## src/rtl/rally_ctrl_pkg.sv

```systemverilog
// rally_ctrl_pkg: shared state encoding, key bit indices and score helper for the rally game.
package rally_ctrl_pkg;
    typedef enum logic [2:0] {SERVE, TO_P2, TO_P1, POINT, OVER} state_t;
    localparam int KEY_P1    = 3;
    localparam int KEY_RST   = 2;
    localparam int KEY_PAUSE = 1;
    localparam int KEY_P2    = 0;
    localparam int CW        = 27;
    function automatic logic [3:0] sat_inc(input logic [3:0] s, input logic [3:0] lim);
        return (s >= lim) ? lim : s + 4'd1;
    endfunction
endpackage

```

## src/rtl/rally_step_timer.sv

```systemverilog
// rally_step_timer: free-running step counter that pulses wrap on its last count.
module rally_step_timer
    import rally_ctrl_pkg::*;
(
    input  logic          clk,
    input  logic          rst_n,
    input  logic          clr,
    input  logic          en,
    input  logic [CW-1:0] period,
    output logic          wrap
);
    logic [CW-1:0] cnt;
    assign wrap = en && (cnt == period - CW'(1));
    always_ff @(posedge clk or negedge rst_n)
        if (!rst_n)
            cnt <= '0;
        else if (clr)
            cnt <= '0;
        else if (en)
            cnt <= wrap ? '0 : cnt + CW'(1);
endmodule

```

## src/rtl/rally_ctrl.sv

```systemverilog
// rally_ctrl: table-tennis sequencer driving serve, ball travel, judging, scoring and game-over.
module rally_ctrl
    import rally_ctrl_pkg::*;
#(
    parameter int LEDS      = 8,
    parameter int STEP_INIT = 12_500_000,
    parameter int STEP_DEC  = 1_000_000,
    parameter int STEP_MIN  = 4_000_000,
    parameter int HOLD      = 50_000_000,
    parameter int WIN_SCORE = 11
) (
    input  logic            clk,
    input  logic            rst_n,
    input  logic [3:0]      key_flag,
    output logic [LEDS-1:0] led,
    output logic [3:0]      score1,
    output logic [3:0]      score2,
    output logic            server,
    output logic            paused,
    output logic            game_over,
    output logic [1:0]      winner
);
    localparam int PW = $clog2(LEDS);
    localparam logic [PW-1:0] END1 = PW'(LEDS - 1);
    localparam logic [3:0] WIN = 4'(WIN_SCORE);
    state_t state_q, state_d;
    logic [PW-1:0] pos_q, pos_d;
    logic [CW-1:0] period_q, period_d, dec_period;
    logic [3:0] s1_d, s2_d;
    logic [1:0] winner_d;
    logic [LEDS-1:0] led_d;
    logic server_d, paused_d;
    logic rst_k, p1, p2, pz, moving, active, rx_hit, rx_end, srv_hit, p1_scores, point, clr, en, wrap;
    assign rst_k      = key_flag[KEY_RST];
    assign p1         = key_flag[KEY_P1];
    assign p2         = key_flag[KEY_P2];
    assign pz         = key_flag[KEY_PAUSE];
    assign moving     = (state_q == TO_P1) || (state_q == TO_P2);
    assign paused_d   = moving && !rst_k && (paused ^ pz);
    assign active     = moving && !paused_d;
    assign p1_scores  = (state_q == TO_P2);
    assign rx_hit     = p1_scores ? p2 : p1;
    assign rx_end     = p1_scores ? (pos_q == '0) : (pos_q == END1);
    assign srv_hit    = server ? p2 : p1;
    assign point      = active && (rx_hit ? !rx_end : (wrap && rx_end));
    assign dec_period = (period_q >= CW'(STEP_MIN + STEP_DEC)) ? period_q - CW'(STEP_DEC) : CW'(STEP_MIN);
    // A receiver hit wins over a coinciding wrap because clear has priority in the timer.
    assign clr        = rst_k || (state_q == SERVE && srv_hit) || (active && rx_hit);
    assign en         = (state_q == POINT) || active;
    rally_step_timer u_timer (
        .clk    (clk),
        .rst_n  (rst_n),
        .clr    (clr),
        .en     (en),
        .period ((state_q == POINT) ? CW'(HOLD) : period_q),
        .wrap   (wrap)
    );
    always_comb begin
        state_d  = state_q;
        pos_d    = pos_q;
        period_d = period_q;
        s1_d     = score1;
        s2_d     = score2;
        server_d = server;
        winner_d = winner;
        unique case (state_q)
            SERVE: if (srv_hit) begin
                state_d  = server ? TO_P1 : TO_P2;
                period_d = CW'(STEP_INIT);
            end
            TO_P1, TO_P2: if (point) begin
                state_d  = POINT;
                s1_d     = p1_scores ? sat_inc(score1, WIN) : score1;
                s2_d     = p1_scores ? score2 : sat_inc(score2, WIN);
                server_d = p1_scores;
            end else if (active && rx_hit) begin
                state_d  = p1_scores ? TO_P1 : TO_P2;
                period_d = dec_period;
            end else if (active && wrap)
                pos_d = p1_scores ? pos_q - PW'(1) : pos_q + PW'(1);
            POINT: if (wrap) begin
                state_d  = (score1 == WIN || score2 == WIN) ? OVER : SERVE;
                winner_d = (score1 == WIN) ? 2'b01 : (score2 == WIN) ? 2'b10 : 2'b00;
                pos_d    = (score1 == WIN) ? END1 : (score2 == WIN || server) ? '0 : END1;
            end
            default: ;
        endcase
        if (rst_k) begin
            state_d  = SERVE;
            pos_d    = END1;
            period_d = CW'(STEP_INIT);
            s1_d     = '0;
            s2_d     = '0;
            server_d = 1'b0;
            winner_d = 2'b00;
        end
        led_d = (state_d == POINT) ? '1 : LEDS'(1) << pos_d;
    end
    always_ff @(posedge clk or negedge rst_n)
        if (!rst_n) begin
            state_q   <= SERVE;
            pos_q     <= END1;
            period_q  <= CW'(STEP_INIT);
            score1    <= '0;
            score2    <= '0;
            server    <= 1'b0;
            paused    <= 1'b0;
            winner    <= 2'b00;
            game_over <= 1'b0;
            led       <= LEDS'(1) << END1;
        end else begin
            state_q   <= state_d;
            pos_q     <= pos_d;
            period_q  <= period_d;
            score1    <= s1_d;
            score2    <= s2_d;
            server    <= server_d;
            paused    <= paused_d;
            winner    <= winner_d;
            game_over <= (state_d == OVER);
            led       <= led_d;
        end
endmodule

```

## config.mk

```make
export PLATFORM = asap7
export DESIGN_NAME = rally_ctrl
export DESIGN_NICKNAME = d
export VERILOG_FILES = /design/src/rtl/rally_ctrl_pkg.sv /design/src/rtl/rally_step_timer.sv /design/src/rtl/rally_ctrl.sv
export SDC_FILE = /design/constraint.sdc
export NUM_CORES = 1
export LEC_CHECK = 0
export ABC_CLOCK_PERIOD_IN_PS = 505
export BUFFER_PORTS_ARGS = -buffer_cell BUFx4_ASAP7_75t_R
export CAP_MARGIN = 20
export CORE_ASPECT_RATIO = 0.75
export CORE_MARGIN = 1.5
export CORE_UTILIZATION = 40
export CORNER = BC
export DETAILED_ROUTE_END_ITERATION = 7
export HOLD_SLACK_MARGIN = 12.0
export SLEW_MARGIN = 10
export SYNTH_ARGS = -nofsm -noshare
export SYNTH_HDL_FRONTEND = slang
export SYNTH_SLANG_ARGS = --single-unit
```

## constraint.sdc

```tcl
# times in ps, capacitances in fF
create_clock -name clk -period 505 [get_ports clk]
set_input_delay 101 -clock clk [delete_from_list [all_inputs] [get_ports clk]]
set_output_delay 101 -clock clk [all_outputs]
set_load 2 [all_outputs]
```

## asap7_excerpts/config.mk

```make
# Excerpt of asap7/config.mk
# The design's config.mk overrides what is set with ?=.
export DONT_USE_CELLS          = *x1p*_ASAP7* *xp*_ASAP7*
export DONT_USE_CELLS          += SDF* ICG*
export PLACE_DENSITY ?= 0.60
export MIN_ROUTING_LAYER       ?= M2
export MIN_CLK_ROUTING_LAYER   ?= M4
export MAX_ROUTING_LAYER       ?= M7
```

## asap7_excerpts/tech.lef

```lef
# Excerpt of asap7/lef/asap7_tech_1x_201209.lef
LAYER M1
  TYPE ROUTING ;
  DIRECTION VERTICAL ;
  PITCH 0.036 ;
  WIDTH 0.018 ;
END M1
LAYER M2
  TYPE ROUTING ;
  DIRECTION HORIZONTAL ;
  WIDTH 0.018 ;
  PITCH 0.045 0.036 ;
END M2
LAYER M3
  TYPE ROUTING ;
  DIRECTION VERTICAL ;
  PITCH 0.036 ;
  WIDTH 0.018 ;
END M3
LAYER M4
  TYPE ROUTING ;
  DIRECTION HORIZONTAL ;
  PITCH 0.048 ;
  WIDTH 0.024 ;
END M4
LAYER M5
  TYPE ROUTING ;
  DIRECTION VERTICAL ;
  PITCH 0.048 ;
  WIDTH 0.024 ;
END M5
LAYER M6
  TYPE ROUTING ;
  DIRECTION HORIZONTAL ;
  PITCH 0.064 ;
  WIDTH 0.032 ;
END M6
LAYER M7
  TYPE ROUTING ;
  DIRECTION VERTICAL ;
  PITCH 0.064 ;
  WIDTH 0.032 ;
  TYPE ROUTING ;
  DIRECTION VERTICAL ;
END M7
# Excerpt of asap7/lef/asap7sc7p5t_28_R_1x_220121a.lef
SITE asap7sc7p5t
  CLASS CORE ;
  SIZE 0.054 BY 0.270 ;
END asap7sc7p5t
```

## asap7_excerpts/setRC.tcl

```tcl
# Excerpt of asap7/setRC.tcl
# kohm/um and fF/um, for estimates until the routed wires are extracted.
set_layer_rc -layer M2 -resistance 4.62311E-02 -capacitance 1.84542E-01
set_layer_rc -layer M3 -resistance 3.63251E-02 -capacitance 1.53955E-01
set_layer_rc -layer M4 -resistance 2.03083E-02 -capacitance 1.89434E-01
set_layer_rc -layer M5 -resistance 1.93005E-02 -capacitance 1.71593E-01
set_layer_rc -layer M6 -resistance 1.18619E-02 -capacitance 1.76146E-01
set_layer_rc -layer M7 -resistance 1.25311E-02 -capacitance 1.47030E-01
set_wire_rc -signal -resistance 3.23151E-02 -capacitance 1.73323E-01
set_wire_rc -clock -resistance 5.13971E-02 -capacitance 1.44549E-01
```

## asap7_excerpts/cells.lib

```liberty
/* Excerpt of the cell library that the flow read, with its values unchanged. Cells: for some kinds
   of gate, the type with the most total area after synthesis of run 1. Some cells of the worst
   setup path after synthesis of run 1 are included. Some of that path's arcs have their delay
   table, with only the index points near the path's slews and loads. The other tables are samples,
   cut to their first index points. Units and nominal conditions, the same in each file, are given
   once. Everything else is left out. */
/* asap7/lib/NLDM/asap7sc7p5t_OA_RVT_FF_nldm_211120.lib.gz */
library (asap7sc7p5t_OA_RVT_FF_nldm_211120) {
  delay_model : table_lookup;
  capacitive_load_unit (1,ff);
  leakage_power_unit : "1pW";
  time_unit : "1ps";
  voltage_unit : "1V";
  nom_temperature : 0;
  nom_voltage : 0.77;
  operating_conditions (PVT_0P77V_0C) {
    process : 1;
    temperature : 0;
    voltage : 0.77;
  }
  lu_table_template (delay_template_7x7_x1) {
    variable_1 : input_net_transition;
    variable_2 : total_output_net_capacitance;
  }
  cell (OA211x2_ASAP7_75t_R) {
    area : 0.11664;
    pin (Y) {
      direction : output;
      function : "(A1 * B * C) + (A2 * B * C)";
      timing () {
        related_pin : "A2";
        timing_sense : positive_unate;
        timing_type : combinational;
        cell_rise (delay_template_7x7_x1) {
          index_1 ("10, 20");
          index_2 ("1.44, 2.88");
          values ( \
            "20.1129, 22.9737", \
            "22.9453, 25.7867" \
          );
        }
      }
    }
    pin (A1) {
      direction : input;
      capacitance : 0.541166;
    }
    pin (A2) {
      direction : input;
      capacitance : 0.570419;
    }
    pin (B) {
      direction : input;
      capacitance : 0.437017;
    }
    pin (C) {
      direction : input;
      capacitance : 0.447261;
    }
  }
  cell (OA21x2_ASAP7_75t_R) {
    area : 0.10206;
    leakage_power () {
      value : 118.393;
    }
    pin (Y) {
      direction : output;
      function : "(A1 * B) + (A2 * B)";
    }
    pin (A1) {
      direction : input;
      capacitance : 0.618357;
    }
    pin (A2) {
      direction : input;
      capacitance : 0.64849;
    }
    pin (B) {
      direction : input;
      capacitance : 0.636321;
    }
  }
}
/* asap7/lib/NLDM/asap7sc7p5t_SIMPLE_RVT_FF_nldm_211120.lib.gz */
library (asap7sc7p5t_SIMPLE_RVT_FF_nldm_250407) {
  lu_table_template (delay_template_7x7) {
    variable_1 : input_net_transition;
    variable_2 : total_output_net_capacitance;
  }
  power_lut_template (power_template_7x7) {
    variable_1 : input_transition_time;
    variable_2 : total_output_net_capacitance;
  }
  cell (AND2x2_ASAP7_75t_R) {
    area : 0.08748;
    pin (Y) {
      direction : output;
      function : "(A * B)";
      timing () {
        related_pin : "B";
        timing_sense : positive_unate;
        timing_type : combinational;
        cell_rise (delay_template_7x7) {
          index_1 ("5, 10");
          index_2 ("1.44, 2.88");
          values ( \
            "14.5526, 17.064", \
            "16.0074, 18.5079" \
          );
        }
      }
    }
    pin (A) {
      direction : input;
      capacitance : 0.565527;
    }
    pin (B) {
      direction : input;
      capacitance : 0.577011;
    }
  }
  cell (AND3x1_ASAP7_75t_R) {
    area : 0.08748;
    cell_leakage_power : 64.4823;
    leakage_power () {
      value : 64.4823;
    }
    pin (Y) {
      direction : output;
      function : "(A * B * C)";
      internal_power () {
        related_pin : "C";
        rise_power (power_template_7x7) {
          index_1 ("5, 10");
          index_2 ("0.72, 1.44");
          values ( \
            "0.362125, 0.371959", \
            "0.351447, 0.361175" \
          );
        }
      }
    }
    pin (A) {
      direction : input;
      capacitance : 0.653322;
    }
    pin (B) {
      direction : input;
      capacitance : 0.612447;
    }
    pin (C) {
      direction : input;
      capacitance : 0.645417;
    }
  }
  cell (NAND2x1_ASAP7_75t_R) {
    area : 0.08748;
    cell_leakage_power : 73.0228;
    leakage_power () {
      value : 73.0228;
    }
    pin (Y) {
      direction : output;
      function : "(!A) + (!B)";
    }
    pin (A) {
      direction : input;
      capacitance : 1.07898;
    }
    pin (B) {
      direction : input;
      capacitance : 1.08055;
    }
  }
  cell (OR2x2_ASAP7_75t_R) {
    area : 0.08748;
    pin (Y) {
      direction : output;
      function : "(A) + (B)";
      timing () {
        related_pin : "B";
        timing_sense : positive_unate;
        timing_type : combinational;
        cell_rise (delay_template_7x7) {
          index_1 ("10, 20");
          index_2 ("1.44, 2.88");
          values ( \
            "15.043, 17.3886", \
            "17.8193, 20.1622" \
          );
        }
      }
    }
    pin (A) {
      direction : input;
      capacitance : 0.574119;
    }
    pin (B) {
      direction : input;
      capacitance : 0.572042;
    }
  }
  cell (XOR2x2_ASAP7_75t_R) {
    area : 0.16038;
    pin (Y) {
      direction : output;
      function : "(A * !B) + (!A * B)";
      timing () {
        related_pin : "B";
        timing_sense : non_unate;
        timing_type : combinational;
        cell_rise (delay_template_7x7) {
          index_1 ("10, 20");
          index_2 ("1.44, 2.88");
          values ( \
            "25.3921, 28.0178", \
            "28.3523, 30.9757" \
          );
        }
      }
    }
    pin (A) {
      direction : input;
      capacitance : 0.995826;
    }
    pin (B) {
      direction : input;
      capacitance : 1.08174;
    }
  }
}
/* asap7/lib/NLDM/asap7sc7p5t_SEQ_RVT_FF_nldm_220123.lib */
library (asap7sc7p5t_SEQ_RVT_FF_nldm_220123) {
  power_lut_template (passive_power_template_7x1) {
    variable_1 : input_transition_time;
  }
  cell (DFFASRHQNx1_ASAP7_75t_R) {
    area : 0.37908;
    leakage_power () {
      value : 190.671;
    }
    pin (QN) {
      direction : output;
      function : "IQN";
    }
    pin (CLK) {
      direction : input;
      capacitance : 0.503152;
      internal_power () {
        when : "(!D * !RESETN * !SETN * !QN)";
        rise_power (passive_power_template_7x1) {
          index_1 ("5, 10");
          values ( \
            "0.3345, 0.32966" \
          );
        }
      }
    }
    pin (D) {
      direction : input;
      capacitance : 0.623429;
    }
    pin (RESETN) {
      direction : input;
      capacitance : 0.802909;
    }
    pin (SETN) {
      direction : input;
      capacitance : 1.16446;
    }
    ff (IQN,IQNN) {
      clear : "!SETN";
      clocked_on : "CLK";
      next_state : "!D";
      preset : "!RESETN";
    }
  }
}
```

; Yosys cells after proc, flatten, opt, wreduce, memory -nomap -nowiden
; Index checks and enable logic that the tools add are counted.
[word_totals]
reg_bits = 81
latch_bits = 0
ram_bits = 0
rom_bits = 0
input_bits = 6
out_inout_bits = 21
elab_cells = 120
memories = 0
[op_classes]
add_sub_neg = 7
mul = 0
div_mod_pow = 0
n_lt_le_gt_ge = 3
n_eq_ne = 13
n_shift = 1
muxes = 51
bitwise_logic = 1
reduce_logical = 33
[ops]
columns = operator, count
row1 = $mux W27, 9
row2 = $pmux W27 S2, 1
row3 = $mux W3, 14
row4 = $mux W4, 10
row5 = $add A27 B1 Y27 const B, 1
row6 = $eq A27 B27 Y1, 1
row7 = $ge A27 B23 Y1 const B, 1
row8 = $sub A27 B1 Y27 const B, 1
row9 = $sub A27 B20 Y27 const B, 1
row10 = $mux W2, 7
row11 = $reduce_bool A2 Y1, 6
row12 = $eq A3 B2 Y1 const B, 3
row13 = $logic_and A1 B1 Y1, 9
row14 = $ne A3 B3 Y1 const B, 3
row15 = $pmux W3 S3, 1
row16 = $add A4 B1 Y4 const B, 2
row17 = $eq A4 B4 Y1 const B, 2
row18 = $ge A4 B4 Y1 const B, 2
row19 = $mux W8, 1
row20 = $shl A1 B3 Y8 const A, 1
row21 = $mux W1, 7
row22 = $eq A3 B3 Y1 const B, 2
row23 = $logic_not A3 Y1, 2
row24 = $logic_or A1 B1 Y1, 6
row25 = 12 further kinds, 16

; Depth between registers and ports, before layout
; Gate-level depths: netlist of run 1.
[logic_depth]
ltp_word = 16
mapped_depth = 15
ltp_nobuf = 12

; Cells and area by module
; From an unflattened synthesis of run 1, not the netlist that was laid out.
[hier_totals]
cells_unflattened = 695
area_unflattened_um2 = 92.248
[by_module_without_submodules]
columns = module, n_inst, cells_per_inst, area_per_inst_um2, seq_area_each_um2
row1 = rally_ctrl, 1, 357, 48.406, 18.575
row2 = rally_step_timer, 1, 338, 43.842, 10.235

; Worst setup path after synthesis of run 1
; No wires, ideal clock.
[synth_path]
path_kind = input -> register
startpoint = in key_flag[1]
endpoint = reg u_timer.cnt[25]
setup_time_ps = 14.6
arrival_time_ps = 428.1
t_required_ps = 490.4
path_slack_ps = 62.3
path_stages = 13
path_buffers = 2
cell_sequence = XOR2x2 -> OA211x2 -> BUFx3 -> OR2x2 -> BUFx6f -> OAI21x1 -> OR5x1 -> OR5x1 -> OR5x1 -> OR3x1 -> OR2x2 -> XOR2x2 -> AND2x2
[synth_between]
elab_chain_cells = 9
elab_cells_between_ends = 12
cone_classes = mux (3) / bitwise (1) / reduce/logical (8)
[synth_rtl]
columns = item, line
row1 = from (decl), rally_ctrl.sv:14  ; input logic [3:0] key_flag,
row2 = $xor A1 B1 Y1 *, rally_ctrl.sv:39  ; assign paused_d = moving && !rst_k && (paused ^ pz);
row3 = $logic_and A1 B1 Y1 *, rally_ctrl.sv:39
row4 = $logic_not A1 Y1 *, rally_ctrl.sv:40  ; assign active = moving && !paused_d;
row5 = $logic_and A1 B1 Y1 *, rally_ctrl.sv:40
row6 = $logic_or A1 B1 Y1, rally_ctrl.sv:49  ; assign en = (state_q == POINT) || active;
row7 = $logic_and A1 B1 Y1, rally_step_timer.sv:13  ; assign wrap = en && (cnt == period - CW'(1));
row8 = $mux W27, rally_step_timer.sv:20  ; cnt <= wrap ? '0 : cnt + CW'(1);
row9 = $mux W27, rally_step_timer.sv:19  ; else if (en)
row10 = $mux W27, rally_step_timer.sv:17  ; else if (clr)
row11 = to (signal assigned), rally_step_timer.sv:20
row12 = to (decl), rally_step_timer.sv:12  ; logic [CW-1:0] cnt;
; Every way passes the cells marked *; elsewhere a longest branch is shown, timed or not. The select of a mux whose other input is x is not followed.
; A chain may end at the register's enable or synchronous reset.

; Worst setup path after layout of run 1
[layout_path]
startpoint = reg state_q[0]
endpoint = reg period_q[15]
[layout_between]
elab_chain_cells = 13
elab_cells_between_ends = 29
cone_classes = add/sub (1) / eq/ne (7) / mux (6) / reduce/logical (15)
[layout_rtl]
columns = item, line
row1 = from (decl), rally_ctrl.sv:26  ; state_t state_q, state_d;
row2 = from (signal assigned), rally_ctrl.sv:112  ; state_q <= state_d;
row3 = branches (longest 13 deep; another with $sub A27 B1 Y27), -
row4 = to (signal assigned), rally_ctrl.sv:103  ; period_q <= CW'(STEP_INIT);
row5 = to (signal assigned), rally_ctrl.sv:114  ; period_q <= period_d;
row6 = to (decl), rally_ctrl.sv:28  ; logic [CW-1:0] period_q, period_d, dec_period;
; Parallel ways; which one is timed is not known.

; The excerpt's cells in the synthesized netlist of run 1
[synth_cells_by_type]
columns = cell, count, area_um2
row1 = DFFASRHQNx1, 76, 28.810
row2 = AND3x1, 51, 4.461
row3 = AND2x2, 37, 3.237
row4 = OA21x2, 30, 3.062
row5 = NAND2x1, 34, 2.974
row6 = OR2x2, 19, 1.662
row7 = XOR2x2, 10, 1.604
row8 = OA211x2, 11, 1.283
row9 = other types (44), 360, 39.468
row10 = total, 628, 86.561

; Worst setup path after synthesis of run 1, arc by arc
; No wires, ideal clock.
[synth_launch]
path_kind = input -> register
input_arrival_ps = 101.0
[synth_path_arcs]
columns = cell, arc, edge_in_out, in_slew_ps, fanout, load_cap_fF, cell_delay_ps, out_arrival_ps
row1 = XOR2x2, A->Y, fall->rise, 0.0, 3, 2.75, 24.4, 125.4
row2 = OA211x2, A2->Y, rise->rise, 12.9, 1, 0.69, 19.5, 144.8
row3 = BUFx3, A->Y, rise->rise, 8.2, 7, 5.41, 16.8, 161.6
row4 = OR2x2, B->Y, rise->rise, 14.0, 1, 1.33, 16.0, 177.6
row5 = BUFx6f, A->Y, rise->rise, 7.8, 6, 5.67, 13.7, 191.3
row6 = OAI21x1, A1->Y, rise->fall, 9.0, 6, 3.99, 13.3, 204.6
row7 = OR5x1, D->Y, fall->fall, 23.8, 5, 3.42, 44.1, 248.6
row8 = OR5x1, D->Y, fall->fall, 25.4, 6, 4.03, 46.1, 294.7
row9 = OR5x1, D->Y, fall->fall, 28.3, 4, 3.24, 44.2, 338.9
row10 = OR3x1, C->Y, fall->fall, 24.5, 3, 2.25, 27.9, 366.8
row11 = OR2x2, B->Y, fall->fall, 16.4, 4, 3.40, 22.8, 389.7
row12 = XOR2x2, B->Y, fall->rise, 13.1, 1, 0.58, 24.7, 414.4
row13 = AND2x2, B->Y, rise->rise, 6.8, 1, 0.62, 13.6, 428.1
[synth_capture]
arrival_time_ps = 428.1
t_required_ps = 490.4
path_slack_ps = 62.3

==> summary.txt, run 1 <==
CTS
  – CTS Buffer Depth: 2
  – Cts repair resizes: 0
  – Clk slew on worst S/H paths: 20 ps
  – Post-CTS setup buffer count: 0
  – Clk sinks: 76
  – H-tree lvl count: 3
  – Root Driver: BUFx4
  – Total CTS buffers: 9
  – Worst skew pair latency: 50 ps
  – CTS tree: built
  – CTS Hold Bufs: 0

Worst setup path
  – CP endpoint kind: flip-flop
  – Worst-path fanout max: 13
  – R2r setup slk: 48 ps
  – CP endpoint: period_q[15]$_DFFE_PN1P_
  – WP data required: 540 ps
  – CP Class: reg2reg
  – Worst R2R End: period_q[15]$_DFFE_PN1P_
  – Worst r2r path cells: 12
  – Setup crit start: state_q[0]$_DFF_PN0_
  – CP startpoint kind: flip-flop
  – Reg-to-Reg Start: state_q[0]$_DFF_PN0_
  – WP data arrival: 492 ps

Die
  – Initial Util: 41.1%
  – Core ar.: 211 µm²
  – Die W: 20.0 µm
  – Cell Rows: 46
  – I/O pins: 27
  – Die area: 315 µm²
  – Die Ht: 15.7 µm

Detailed routing
  – Vias: 6251
  – DRC viols: 0
  – Pre-Repair DR Iteration Count: 4
  – Detail Route Antenna Nets: 0
  – Final WL: 1850 µm
  – Iter 0 DRT Violations: 146
  – Vias per cell: 7.77
  – Wire per inst: 2.30 µm

GRT
  – Largest net degree at the start of global routing: 77
  – GRT Overall Usage: 7.20%
  – First-pass GRT wire length: 2950 µm
  – Vias in the first global route: 5528
  – Grt total ovfl: 0

Finish
  – Layout Nets: 715
  – Layout Cells excl Fill: 805
  – Antenna Cells: 0
  – Final instance area: 93.4 µm²
  – Layout area overhead: 7.93%
  – Share of cells above drive strength 1: 30.9%

Placement
  – Placer's final routability congestion estimate: 0.573
  – DP HPWL: 1390 µm
  – Cell Area, Placed: 91.9 µm²
  – Inst Count DP: 789
  – # port buffers: 26

Power
  – Power share of the combinational group: 45.6%
  – Worst vdd ir: 1.71 mV
  – Cell Int Power: 0.000367 W
  – Sw power: 0.000276 W
  – Part of the power in the clock network: 22.1%
  – Pwr dens: 6880 mW/mm²
  – Share of power burned in registers: 32.3%
  – Switching Share: 43.0%
  – P_leak: 50.7 nW

Timing
  – Minimum clock period: 457 ps
  – Setup TNS Final: 0 ps
  – Final period utilization: 90.5%
  – Measured slew at the worst slew-check pin: 209 ps
  – # setup viols final: 0
  – Endpoints failing hold: 0
  – Slew Viols, Final: 0
  – Highest clock rate: 2190 MHz
  – RSZ-0062 raised after global routing: false
  – Slew HR: 34.8%
  – Worst clock skew: 3.57 ps

Run status
  – Status: finished clean

Logic synthesis
  – Cell taking the most area after synthesis: DFFASRHQNx1
  – Post-synthesis cell type count: 52
  – Cell count after synthesis: 628
  – Area contributors post-synth: DFFASRHQNx1 (33%), AND3x1 (5.2%), AND2x2 (3.7%)
  – Top cell type's share of synthesized area: 33.3%
  – Top-count cell post-synth: DFFASRHQNx1
  – Post-Syn Area: 86.6 µm²
  – Commonest cells post-synth: DFFASRHQNx1 (76), INVx1 (58), AND3x1 (51), AND2x2 (37), NAND2x1 (34)
  – Synth Register Bits: 76
  – Synth warn: 1
  – Ys async rst share: 100%
  – Ys flop type: DFFASRHQNx1
  – Mean Syn Cell Area: 0.138 µm²
  – Seq/Total Area, Yosys: 33.3%

Job
  – Max-Cap Viols: 0

Worst hold path
  – Worst min path class: reg2reg
## cells in the final DEF (no fill, tap or decap), types with 8 or more instances in the layout
cell type     n
OA31x2       12
OA211x2      11
AND3x1       51
NAND2x1      34
OR3x1        30
BUFx4        35
AND2x2       37
OR4x1         8
OR5x1         9
DFFASRHQNx1  76
XOR2x2       10
INVx1        58
OAI21x1      23
OR2x2        19
AND4x1       12
XNOR2x2      17
AO32x1        8
AO31x2       12
NOR2x1       20
AO21x1       33
AOI21x1      18
TIEHIx1      76
OA21x2       30
## cell families after synthesis
logic type / Yosys count / synth area share (%)
simple gates: 251 / 28.2
compound gates: 166 / 24.7
buf+inv: 104 / 8.17
flops: 76 / 33.3
xor+xnor: 29 / 5.41
fa+ha+maj: 1 / 0.236
other cells: 1 / 0.0505
## per-layer routing
layer  vias up  wire length (µm)  GRT usage [%]  share of wire [%]
M2        3530               846           19.3                 46
M4          40               172           2.15                9.3
M6           0                 0              0                  0
M5           0                35           1.30                1.9
M1        2292                 -              -                  -
M3         389               794           12.4                 43
M7           -                 0              0                  0
## worst min path at each step
stage                                   startpoint                        to  slack [ps]  depth (start not counted)
final                        score2[3]$_DFFE_PN0P_     score2[3]$_DFFE_PN0P_          47                          1
after global routing         score2[3]$_DFFE_PN0P_     score2[3]$_DFFE_PN0P_          49                          1
after CTS                    score2[3]$_DFFE_PN0P_     score2[3]$_DFFE_PN0P_          47                          1
after detailed placement     score2[3]$_DFFE_PN0P_     score2[3]$_DFFE_PN0P_          47                          1
after global placement       score2[3]$_DFFE_PN0P_     score2[3]$_DFFE_PN0P_          47                          1
after floorplan           period_q[23]$_DFFE_PN1P_  period_q[23]$_DFFE_PN1P_          44                          1
## sequential cells by signal, summed over array words and instances (netlist names)
| signal | cells |
|---|---|
| u_timer.cnt | 27 |
| period_q | 22 |
| led | 8 |
| score1 | 4 |
| score2 | 4 |
| pos_q | 3 |
| state_q | 3 |
| winner | 2 |
| game_over | 1 |
| paused | 1 |
| server | 1 |
## power groups by stage
stage / combinational (W) / sequential (W) / clock [W]
final: 0.000293 / 0.000208 / 0.000142
after global routing: 0.000307 / 0.000209 / 0.000152
after CTS: 0.000293 / 0.000207 / 0.000144
after detailed placement: 0.000292 / 0.000212 / 0
after global placement: 0.000287 / 0.000211 / 0
after floorplan: 0.000283 / 0.000194 / 0
## worst max-delay path: stages, from the launching register on
cell and delay, ps:
DFFASRHQNx1 72, BUFx6f 27, OA31x2 30, AND4x1 53
NOR2x1 18, OR5x1 28, OR5x2 50, OR5x1 34
AO21x2 26, OA21x2 37, BUFx3 30, OA21x2 18
OAI21x1 9
## area by class of cell
cell class / instances / area (µm²)
clock buffer: 11 / 1.06
clock inverter: 5 / 0.452
fill: 1026 / 117
inverter: 63 / 2.90
multi-input combinational: 447 / 50.6
sequential: 76 / 28.8
tap: 92 / 2.68
tie: 76 / 3.32
timing repair buffer: 35 / 3.56
## stage by stage
stage	total power, W	worst slack, ps	util [%]	hold slack (ps)
floorplan	0.000478	62.3	-	44.2
global placement	0.000498	39.9	43.6	46.8
detailed placement	0.000504	36.2	43.6	47.1
CTS	0.000644	51.9	44.4	47.0
global route	0.000667	34.8	44.4	48.9
finish	0.000643	47.9	44.4	47.1
(Power assumes the default switching activity.)
==> inputs of run 2 (changes only) <==
--- a/config.mk
+++ b/config.mk
@@ -5,6 +5,7 @@
 export SDC_FILE = /design/constraint.sdc
 export NUM_CORES = 1
 export LEC_CHECK = 0
+export ABC_AREA = 1
 export ABC_CLOCK_PERIOD_IN_PS = 505
 export BUFFER_PORTS_ARGS = -buffer_cell BUFx4_ASAP7_75t_R
 export CAP_MARGIN = 20
==> run 2 against run 1 <==
  * Combinational power rose to 2.6 times the previous value
  * Design area rose by 11%
  * Total power rose by 86%
  * Setup slack got worse by 5.3 ps
  * Sequential share of layout area fell by 3.0 points
  * Global-route usage fell by 0.20 points
  * Maximum frequency fell by 1.1%
  * Area after synthesis rose by 9.4%
  * Wire length rose by 3.8%
  * Count of clock-buffer cells in the layout did not move
  * Utilization rose by 0.64 points
  * Highest routed layer unchanged
==> summary.txt, run 2 <==
GRT
  – GRT Overall Usage: 7.00% (was 7.20%)
  – Largest net degree at the start of global routing: 77 (unchanged)
  – Vias in the first global route: 5683 (was 5528)
  – Grt total ovfl: 0 (unchanged)
  – First-pass GRT wire length: 3030 µm (was 2950 µm)

Detailed routing
  – DR WL M4: 151 µm (was 172 µm)
  – Iter 0 DRT Violations: 193 (was 146)
  – Pre-Repair DR Iteration Count: 4 (unchanged)
  – Final WL: 1920 µm (was 1850 µm)
  – DRC viols: 0 (unchanged)
  – Vias per cell: 6.93 (was 7.77)
  – Detail Route Antenna Nets: 0 (unchanged)
  – DRT M2 WL: 962 µm (was 846 µm)
  – Vias: 6575 (was 6251)
  – Max Used Layer: M5 (unchanged)
  – Routed wl M3: 758 µm (was 794 µm)
  – Wire per inst: 2.02 µm (was 2.30 µm)

Power
  – Worst vdd ir: 2.50 mV (was 1.71 mV)
  – Pwr dens: 11600 mW/mm² (was 6880 mW/mm²)
  – Power Total: 0.00119 W (was 0.000643 W)
  – P_leak: 54.8 nW (was 50.7 nW)

Logic synthesis
  – Commonest cells post-synth: INVx1 (119), NOR2x1 (90), DFFASRHQNx1 (76), NAND2x1 (76), AO21x1 (61) (was DFFASRHQNx1 (76), INVx1 (58), AND3x1 (51), AND2x2 (37), NAND2x1 (34))
  – Post-Syn Area: 94.7 µm² (was 86.6 µm²)
  – Synth Register Bits: 76 (unchanged)
  – Ys async rst share: 100% (unchanged)
  – Synth warn: 1 (unchanged)
  – Mean Syn Cell Area: 0.125 µm² (was 0.138 µm²)
  – Ys flop type: DFFASRHQNx1 (unchanged)
  – Area contributors post-synth: DFFASRHQNx1 (30%), NOR2x1 (8.3%), NAND2x1 (7.0%) (was DFFASRHQNx1 (33%), AND3x1 (5.2%), AND2x2 (3.7%))
  – Top cell type's share of synthesized area: 30.4% (was 33.3%)
  – Top-count cell post-synth: INVx1 (was DFFASRHQNx1)
  – Seq/Total Area, Yosys: 30.4% (was 33.3%)
  – Cell taking the most area after synthesis: DFFASRHQNx1 (unchanged)
  – Post-synthesis cell type count: 38 (was 52)
  – Cell count after synthesis: 755 (was 628)

Die
  – Cell Rows: 48 (was 46)
  – Die area: 339 µm² (was 315 µm²)
  – Initial Util: 41.2% (was 41.1%)
  – Die W: 20.8 µm (was 20.0 µm)
  – I/O pins: 27 (unchanged)
  – Core ar.: 230 µm² (was 211 µm²)
  – Die Ht: 16.3 µm (was 15.7 µm)

CTS
  – Clk slew on worst S/H paths: 18 ps (was 20 ps)
  – H-tree lvl count: 3 (unchanged)
  – Cts repair resizes: 0 (unchanged)
  – Post-CTS setup buffer count: 0 (unchanged)
  – CTS tree: built (unchanged)
  – Clk sinks: 76 (unchanged)
  – Total CTS buffers: 9 (unchanged)
  – Worst skew pair latency: 49 ps (was 50 ps)
  – CTS Hold Bufs: 0 (unchanged)
  – Root Driver: BUFx4 (unchanged)
  – CTS Buffer Depth: 2 (unchanged)

Worst setup path
  – Worst r2r path cells: 17 (was 12)
  – CP delay by family, top: simple AND/OR/NAND/NOR gates (unchanged)
  – Reg-to-Reg Start: state_q[1]$_DFF_PN0_ (was state_q[0]$_DFF_PN0_)
  – CP Class: reg2reg (unchanged)
  – Max incr delay on CP: 65 ps (was 72 ps)
  – R2r setup slk: 43 ps (was 48 ps)
  – WP data arrival: 507 ps (was 492 ps)
  – CP startpoint kind: flip-flop (unchanged)
  – CP endpoint kind: flip-flop (unchanged)
  – Worst-path fanout max: 18 (was 13)
  – WP data required: 549 ps (was 540 ps)
  – Most numerous cell on the critical path: NOR2x2
  – Worst R2R End: period_q[16]$_DFFE_PN0P_ (was period_q[15]$_DFFE_PN1P_)
  – Cells along the critical path: NOR2x2, NAND2x2, NAND2x2, NOR3x2, AND2x2, XOR2x2, AOI21x1, NAND3x1, NOR2x2, NAND3x2, OAI21x1, NAND2x2, NOR2x2, NOR2x2, BUFx6f, NOR2x1, AO21x1 (was BUFx6f, OA31x2, AND4x1, NOR2x1, OR5x1, OR5x2, OR5x1, AO21x2, OA21x2, BUFx3, OA21x2, OAI21x1)
  – Slowest-stage cell, CP: DFFASRHQNx1 (unchanged)
  – CP bufs+invs: 1 (was 2)

Timing
  – Highest clock rate: 2160 MHz (was 2190 MHz)
  – Endpoints failing hold: 0 (unchanged)
  – RSZ-0062 raised after global routing: false (unchanged)
  – Slew Viols, Final: 0 (unchanged)
  – Measured slew at the worst slew-check pin: 198 ps (was 209 ps)
  – Minimum clock period: 462 ps (was 457 ps)
  – Final period utilization: 91.6% (was 90.5%)
  – Slew HR: 38.0% (was 34.8%)
  – # setup viols final: 0 (unchanged)
  – Setup TNS Final: 0 ps (unchanged)
  – Worst clock skew: 3.75 ps (was 3.57 ps)

Finish
  – Layout area overhead: 9.13% (was 7.93%)
  – Share of cells above drive strength 1: 19.1% (was 30.9%)
  – Antenna Cells: 0 (unchanged)
  – Top flop regs: u_timer.cnt (27), period_q (22), led (8) (unchanged)
  – Most frequent cells in the layout: INVx1 (119), NOR2x1 (90), NAND2x1 (76), DFFASRHQNx1 (76), TIEHIx1 (76) (was DFFASRHQNx1 (76), TIEHIx1 (76), INVx1 (58))
  – Final instance area: 103 µm² (was 93.4 µm²)
  – Largest register FFs: 27 (unchanged)
  – Commonest non-fill, non-tap cell in the layout: INVx1
  – Register bank with the most flops: u_timer.cnt (unchanged)
  – Layout Nets: 856 (was 715)
  – Layout Cells excl Fill: 949 (was 805)

Worst hold path
  – Hold Crit Start: score1[3]$_DFFE_PN0P_ (was score2[3]$_DFFE_PN0P_)
  – Hold depth: 1 (unchanged)
  – Worst min path class: reg2reg (unchanged)
  – Hold endpoint: score1[3]$_DFFE_PN0P_ (was score2[3]$_DFFE_PN0P_)

Job
  – Max-Cap Viols: 0 (unchanged)

Placement
  – DP HPWL: 1530 µm (was 1390 µm)
  – Inst Count DP: 934 (was 789)
  – # port buffers: 26 (unchanged)
  – Placer's final routability congestion estimate: 0.593 (was 0.573)
  – Cell Area, Placed: 102 µm² (was 91.9 µm²)

Run status
  – Status: finished clean (unchanged)
-- run 2: cell types whose count changed after synthesis, sizes merged, moves of 17 or more --
cell	delta
OAI21	+26
INV	+58
XOR2	+32
OR3	-30
NAND2	+50
BUF	-17
NOR2	+75
AO21	+26
-- run 2: worst max path at each step --
stage                         startpoint                        to  slack, ps  cells after the start
global route        state_q[1]$_DFF_PN0_  period_q[17]$_DFFE_PN1P_         24                     18
global placement    state_q[1]$_DFF_PN0_   period_q[8]$_DFFE_PN0P_         62                     17
floorplan           state_q[0]$_DFF_PN0_  period_q[12]$_DFFE_PN1P_        110                     17
detailed placement  state_q[1]$_DFF_PN0_  period_q[16]$_DFFE_PN0P_         55                     18
CTS                 state_q[1]$_DFF_PN0_  period_q[16]$_DFFE_PN0P_         51                     18
finish              state_q[1]$_DFF_PN0_  period_q[16]$_DFFE_PN0P_         43                     17
-- run 2: where the power goes --
group | switching (W) | internal, W | leakage, nW
combinational | 0.000458 | 0.000311 | 45.6
clock | 0.0000822 | 0.0000624 | 1.15
sequential | 0.0000590 | 0.000222 | 8.07
-- run 2: per-layer routing --
metal | vias to the layer above | global-route usage [%]
M1 | 2550 | -
M2 | 3668 | 20.2
M3 | 318 | 10.7
M4 | 39 | 1.98
M5 | 0 | 1.56
M6 | 0 | 0
M7 | - | 0
-- run 2: logic make-up after synthesis --
| kind of cell | share of synthesized area (%) |
|---|---|
| AND/OR/NAND/NOR | 33.6 |
| AO/OA/AOI/OAI | 19.7 |
| buffers and inverters | 7.93 |
| flip-flops | 30.4 |
| XOR/XNOR | 7.99 |
| adder cells (fa/ha/maj) | 0.216 |
| other | 0.0462 |
-- run 2: area by class of cell --
cell class / count / area, µm²
flip-flops and latches: 76 / 28.8
clock inverters: 4 / 0.292
fillers: 1244 / 126
clock buffers: 11 / 1.22
repair buffers: 32 / 3.24
multi-input cells: 533 / 58.3
tie cells: 76 / 3.32
inverters: 121 / 5.32
well taps: 96 / 2.80
-- run 2: metrics by stage --
stage               hold WS, ps  util [%]  worst slack (ps)
finish                     43.2      45.0              42.6
global route               45.9      45.0              24.0
CTS                        43.4      45.0              51.4
detailed placement         43.3      44.3              54.9
global placement           43.5      44.3              62.0
floorplan                  41.4         -               110
-- run 2: worst register-to-register path: stages (launching register included) --
cell and delay [ps]:
DFFASRHQNx1 65, NOR2x2 28, NAND2x2 34, NAND2x2 32, NOR3x2 23, AND2x2 28, XOR2x2 28, AOI21x1 9
NAND3x1 17, NOR2x2 17, NAND3x2 23, OAI21x1 15, NAND2x2 23, NOR2x2 20, NOR2x2 32, BUFx6f 34
NOR2x1 13, AO21x1 18
==> inputs of run 3 (changes only) <==
--- a/config.mk
+++ b/config.mk
@@ -8,7 +8,6 @@
 export ABC_AREA = 1
 export ABC_CLOCK_PERIOD_IN_PS = 505
 export BUFFER_PORTS_ARGS = -buffer_cell BUFx4_ASAP7_75t_R
-export CAP_MARGIN = 20
 export CORE_ASPECT_RATIO = 0.75
 export CORE_MARGIN = 1.5
 export CORE_UTILIZATION = 40
@@ -18,4 +17,6 @@
 export SLEW_MARGIN = 10
 export SYNTH_ARGS = -nofsm -noshare
 export SYNTH_HDL_FRONTEND = slang
+export SYNTH_HIERARCHICAL = 1
+export SYNTH_MINIMUM_KEEP_SIZE = 0
 export SYNTH_SLANG_ARGS = --single-unit
==> run 3 against run 2 <==
  * Critical path depth rose by 7
  * Total power fell by 2.1%
  * First-iteration DRC count fell by 16%
==> summary.txt, run 3 <==
Finish
  – Layout area overhead: 9.78% (was 9.13%)
  – Final instance area: 112 µm² (was 103 µm²)
  – Register bank with the most flops: u_timer/cnt (was u_timer.cnt)
  – Antenna Cells: 0 (unchanged)
  – Commonest non-fill, non-tap cell in the layout: NAND2x1 (was INVx1)
  – Top flop regs: u_timer/cnt (27), period_q (22), led (8) (was u_timer.cnt (27), period_q (22), led (8))
  – Final core area utilization: 45.0% (about the same)
  – Most frequent cells in the layout: NAND2x1 (135), INVx1 (129), NOR2x1 (95) (was INVx1 (119), NOR2x1 (90), NAND2x1 (76), DFFASRHQNx1 (76), TIEHIx1 (76))
  – Layout Nets: 951 (was 856)
  – Fillers: 1358 (was 1244)
  – Largest register FFs: 27 (unchanged)
  – Share of cells above drive strength 1: 19.9% (was 19.1%)
  – Layout Cells excl Fill: 1049 (was 949)

Worst setup path
  – WP data required: 540 ps (was 549 ps)
  – Reg-to-Reg Start: state_q[0]$_DFF_PN0_ (was state_q[1]$_DFF_PN0_)
  – Worst r2r path cells: 24 (was 17)
  – WP data arrival: 518 ps (was 507 ps)
  – Setup crit start: state_q[0]$_DFF_PN0_ (was state_q[1]$_DFF_PN0_)
  – Worst-path fanout max: 25 (was 18)
  – R2r setup slk: 22 ps (was 43 ps)
  – CP startpoint kind: flip-flop (unchanged)
  – Worst R2R End: period_q[12]$_DFFE_PN1P_ (was period_q[16]$_DFFE_PN0P_)
  – CP endpoint kind: flip-flop (unchanged)
  – CP Class: reg2reg (unchanged)

CTS
  – CTS Hold Bufs: 0 (unchanged)
  – Root Driver: BUFx4 (unchanged)
  – Worst skew pair latency: 50 ps (was 49 ps)
  – Clk slew on worst S/H paths: 19 ps (was 18 ps)
  – Clk sinks: 76 (unchanged)
  – CTS tree: built (unchanged)
  – Post-CTS setup buffer count: 0 (unchanged)
  – CTS Buffer Depth: 2 (unchanged)
  – Cts repair resizes: 0 (unchanged)
  – H-tree lvl count: 3 (unchanged)
  – Total CTS buffers: 9 (unchanged)

Detailed routing
  – Vias: 7020 (was 6575)
  – DRC viols: 0 (unchanged)
  – Vias per cell: 6.69 (was 6.93)
  – Final WL: 2020 µm (was 1920 µm)
  – Pre-Repair DR Iteration Count: 4 (unchanged)
  – Wire per inst: 1.93 µm (was 2.02 µm)
  – Iter 0 DRT Violations: 162 (was 193)
  – Detail Route Antenna Nets: 0 (unchanged)

Die
  – I/O pins: 27 (unchanged)
  – Initial Util: 41.0% (was 41.2%)
  – Core ar.: 249 µm² (was 230 µm²)
  – Die W: 21.4 µm (was 20.8 µm)
  – Die area: 361 µm² (was 339 µm²)
  – Die Ht: 16.8 µm (was 16.3 µm)
  – Cell Rows: 50 (was 48)

Logic synthesis
  – Synth Register Bits: 76 (unchanged)
  – Area contributors post-synth: DFFASRHQNx1 (28%), NAND2x1 (12%), OAI21x1 (10%) (was DFFASRHQNx1 (30%), NOR2x1 (8.3%), NAND2x1 (7.0%))
  – Ys flop type: DFFASRHQNx1 (unchanged)
  – Ys async rst share: 100% (unchanged)
  – Top-count cell post-synth: NAND2x1 (was INVx1)
  – Post-Syn Area: 102 µm² (was 94.7 µm²)
  – Cell count after synthesis: 830 (was 755)
  – Cell taking the most area after synthesis: DFFASRHQNx1 (unchanged)
  – Commonest cells post-synth: NAND2x1 (135), INVx1 (129), NOR2x1 (95), OAI21x1 (87), DFFASRHQNx1 (76) (was INVx1 (119), NOR2x1 (90), DFFASRHQNx1 (76), NAND2x1 (76), AO21x1 (61))
  – Post-synthesis cell type count: 43 (was 38)
  – Top cell type's share of synthesized area: 28.3% (was 30.4%)
  – Seq/Total Area, Yosys: 28.3% (was 30.4%)
  – Mean Syn Cell Area: 0.123 µm² (was 0.125 µm²)
  – Synth warn: 33 (was 1)

GRT
  – First-pass GRT wire length: 3200 µm (was 3030 µm)
  – Largest net degree at the start of global routing: 77 (unchanged)
  – Grt total ovfl: 0 (unchanged)
  – Vias in the first global route: 6172 (was 5683)
  – GRT Overall Usage: 6.92% (was 7.00%)

Timing
  – Minimum clock period: 483 ps (was 462 ps)
  – Slew HR: 43.0% (was 38.0%)
  – Slew Viols, Final: 0 (unchanged)
  – Highest clock rate: 2070 MHz (was 2160 MHz)
  – Worst clock skew: 3.62 ps (was 3.75 ps)
  – Endpoints failing hold: 0 (unchanged)
  – Measured slew at the worst slew-check pin: 182 ps (was 198 ps)
  – Final worst slack: 21.7 ps (was 42.6 ps)
  – Setup TNS Final: 0 ps (unchanged)
  – RSZ-0062 raised after global routing: false (unchanged)
  – # setup viols final: 0 (unchanged)
  – Final period utilization: 95.7% (was 91.6%)

Placement
  – # port buffers: 26 (unchanged)
  – Placement Setup Slack: 18.0 ps (was 54.9 ps)
  – Placer's final routability congestion estimate: 0.577 (was 0.593)
  – Inst Count DP: 1032 (was 934)
  – DP HPWL: 1590 µm (was 1530 µm)
  – Cell Area, Placed: 110 µm² (was 102 µm²)

Power
  – Pwr dens: 10400 mW/mm² (was 11600 mW/mm²)
  – Cell Int Power: 0.000566 W (was 0.000595 W)
  – Share of power burned in registers: 23.0% (was 23.5%)
  – Power share of the combinational group: 64.0% (was 64.4%)
  – Part of the power in the clock network: 13.1% (was 12.1%)
  – P_leak: 62.5 nW (was 54.8 nW)
  – Switching Share: 51.6% (was 50.2%)
  – Sw power: 0.000604 W (was 0.000599 W)
  – Worst vdd ir: 2.63 mV (was 2.50 mV)

Job
  – Max-Cap Viols: 0 (unchanged)

Worst hold path
  – Hold depth: 1 (unchanged)
  – Hold endpoint: period_q[16]$_DFFE_PN0P_ (was score1[3]$_DFFE_PN0P_)
  – Worst min path class: reg2reg (unchanged)
  – Hold Crit Start: period_q[16]$_DFFE_PN0P_ (was score1[3]$_DFFE_PN0P_)

Run status
  – Status: finished clean (unchanged)
run 3: cell count changes after synthesis, moves of 10 or more:
| cell | previous run | this run |
|---|---|---|
| NOR2x2 | 5 | 16 |
| INVx1 | 119 | 129 |
| NAND2x1 | 76 | 135 |
| AND3x1 | 40 | 16 |
| OAI21x1 | 49 | 87 |
| AO21x1 | 61 | 29 |
run 3: worst max-delay path by stage:
stage	endpoint	slack [ps]	depth (start not counted)
3_5_place_dp	period_q[12]$_DFFE_PN1P_	18	23
6_report	period_q[12]$_DFFE_PN1P_	22	24
2_1_floorplan	period_q[12]$_DFFE_PN1P_	39	25
3_3_place_gp	period_q[12]$_DFFE_PN1P_	24	23
4_1_cts	period_q[12]$_DFFE_PN1P_	11	23
5_1_grt	led[4]$_DFF_PN0_	0.1	26
run 3: power groups by stage:
stage | combinational, W | clock, W | sequential [W]
detailed placement | 0.000742 | 0 | 0.000273
floorplan | 0.000678 | 0 | 0.000254
finish | 0.000748 | 0.000153 | 0.000269
global placement | 0.000744 | 0 | 0.000274
CTS | 0.000744 | 0.000156 | 0.000269
global route | 0.000786 | 0.000164 | 0.000272
run 3: through the flow:
stage          total power [W]  hold WS (ps)
3_5_place_dp           0.00102          43.8
5_1_grt                0.00122          45.4
4_1_cts                0.00117          43.9
2_1_floorplan         0.000932          40.8
6_report               0.00117          43.5
3_3_place_gp           0.00102          44.6
run 3: metal layers:
| layer | part of all wire (%) | wire (µm) | vias to the layer above | GRT usage [%] |
|---|---|---|---|---|
| M1 | - | - | 2762 | - |
| M2 | 50 | 1010 | 3992 | 19.3 |
| M3 | 41 | 834 | 234 | 11.2 |
| M4 | 7.1 | 144 | 32 | 2.24 |
| M5 | 1.6 | 33 | 0 | 1.27 |
| M6 | 0 | 0 | 0 | 0 |
| M7 | 0 | 0 | - | 0 |
run 3: worst max-delay path, cell delays in order, from the launching register on:
cell and delay [ps]:
DFFASRHQNx1 51, NOR2x2 16, NAND2x1 10, BUFx6f 19
NAND2x1 26, NOR2x1 27, NAND2x1 25, NOR2x1 18
NAND3x1 24, NOR2x2 18, OAI21x1 16, INVx1 7
OR4x1 26, NOR2x1 10, NAND2x1 8, NOR2x1 11
INVx1 15, NOR2x1 16, NOR2x1 14, NOR2x2 17
AOI21x1 10, BUFx6f 19, NAND2x2 16, INVx2 16
AOI22x1 14
run 3: layout make-up:
class | instances | area, µm² | area share [%]
Tap cell | 100 | 2.92 | 2.60
Sequential cell | 76 | 28.8 | 25.7
Clock inverter | 5 | 0.437 | 0.391
Tie cell | 92 | 4.02 | 3.59
Inverter | 137 | 6.20 | 5.54
Multi-Input combinational cell | 591 | 64.6 | 57.7
Clock buffer | 10 | 1.15 | 1.03
Timing Repair Buffer | 38 | 3.82 | 3.41
run 3: logic make-up (layout without fill, tap and decap cells):
family                     Yosys count  after routing  synth area share (%)
and+or+nand+nor                    354            354                  34.7
AOI/OAI and AO/OA                  184            184                  20.3
buffers and inverters              160            190                  8.28
DFF                                 76             76                  28.3
xor gates and xnor gates            52             52                  8.19
other                                3             92                 0.129
adders and majority gates            1              1                 0.129
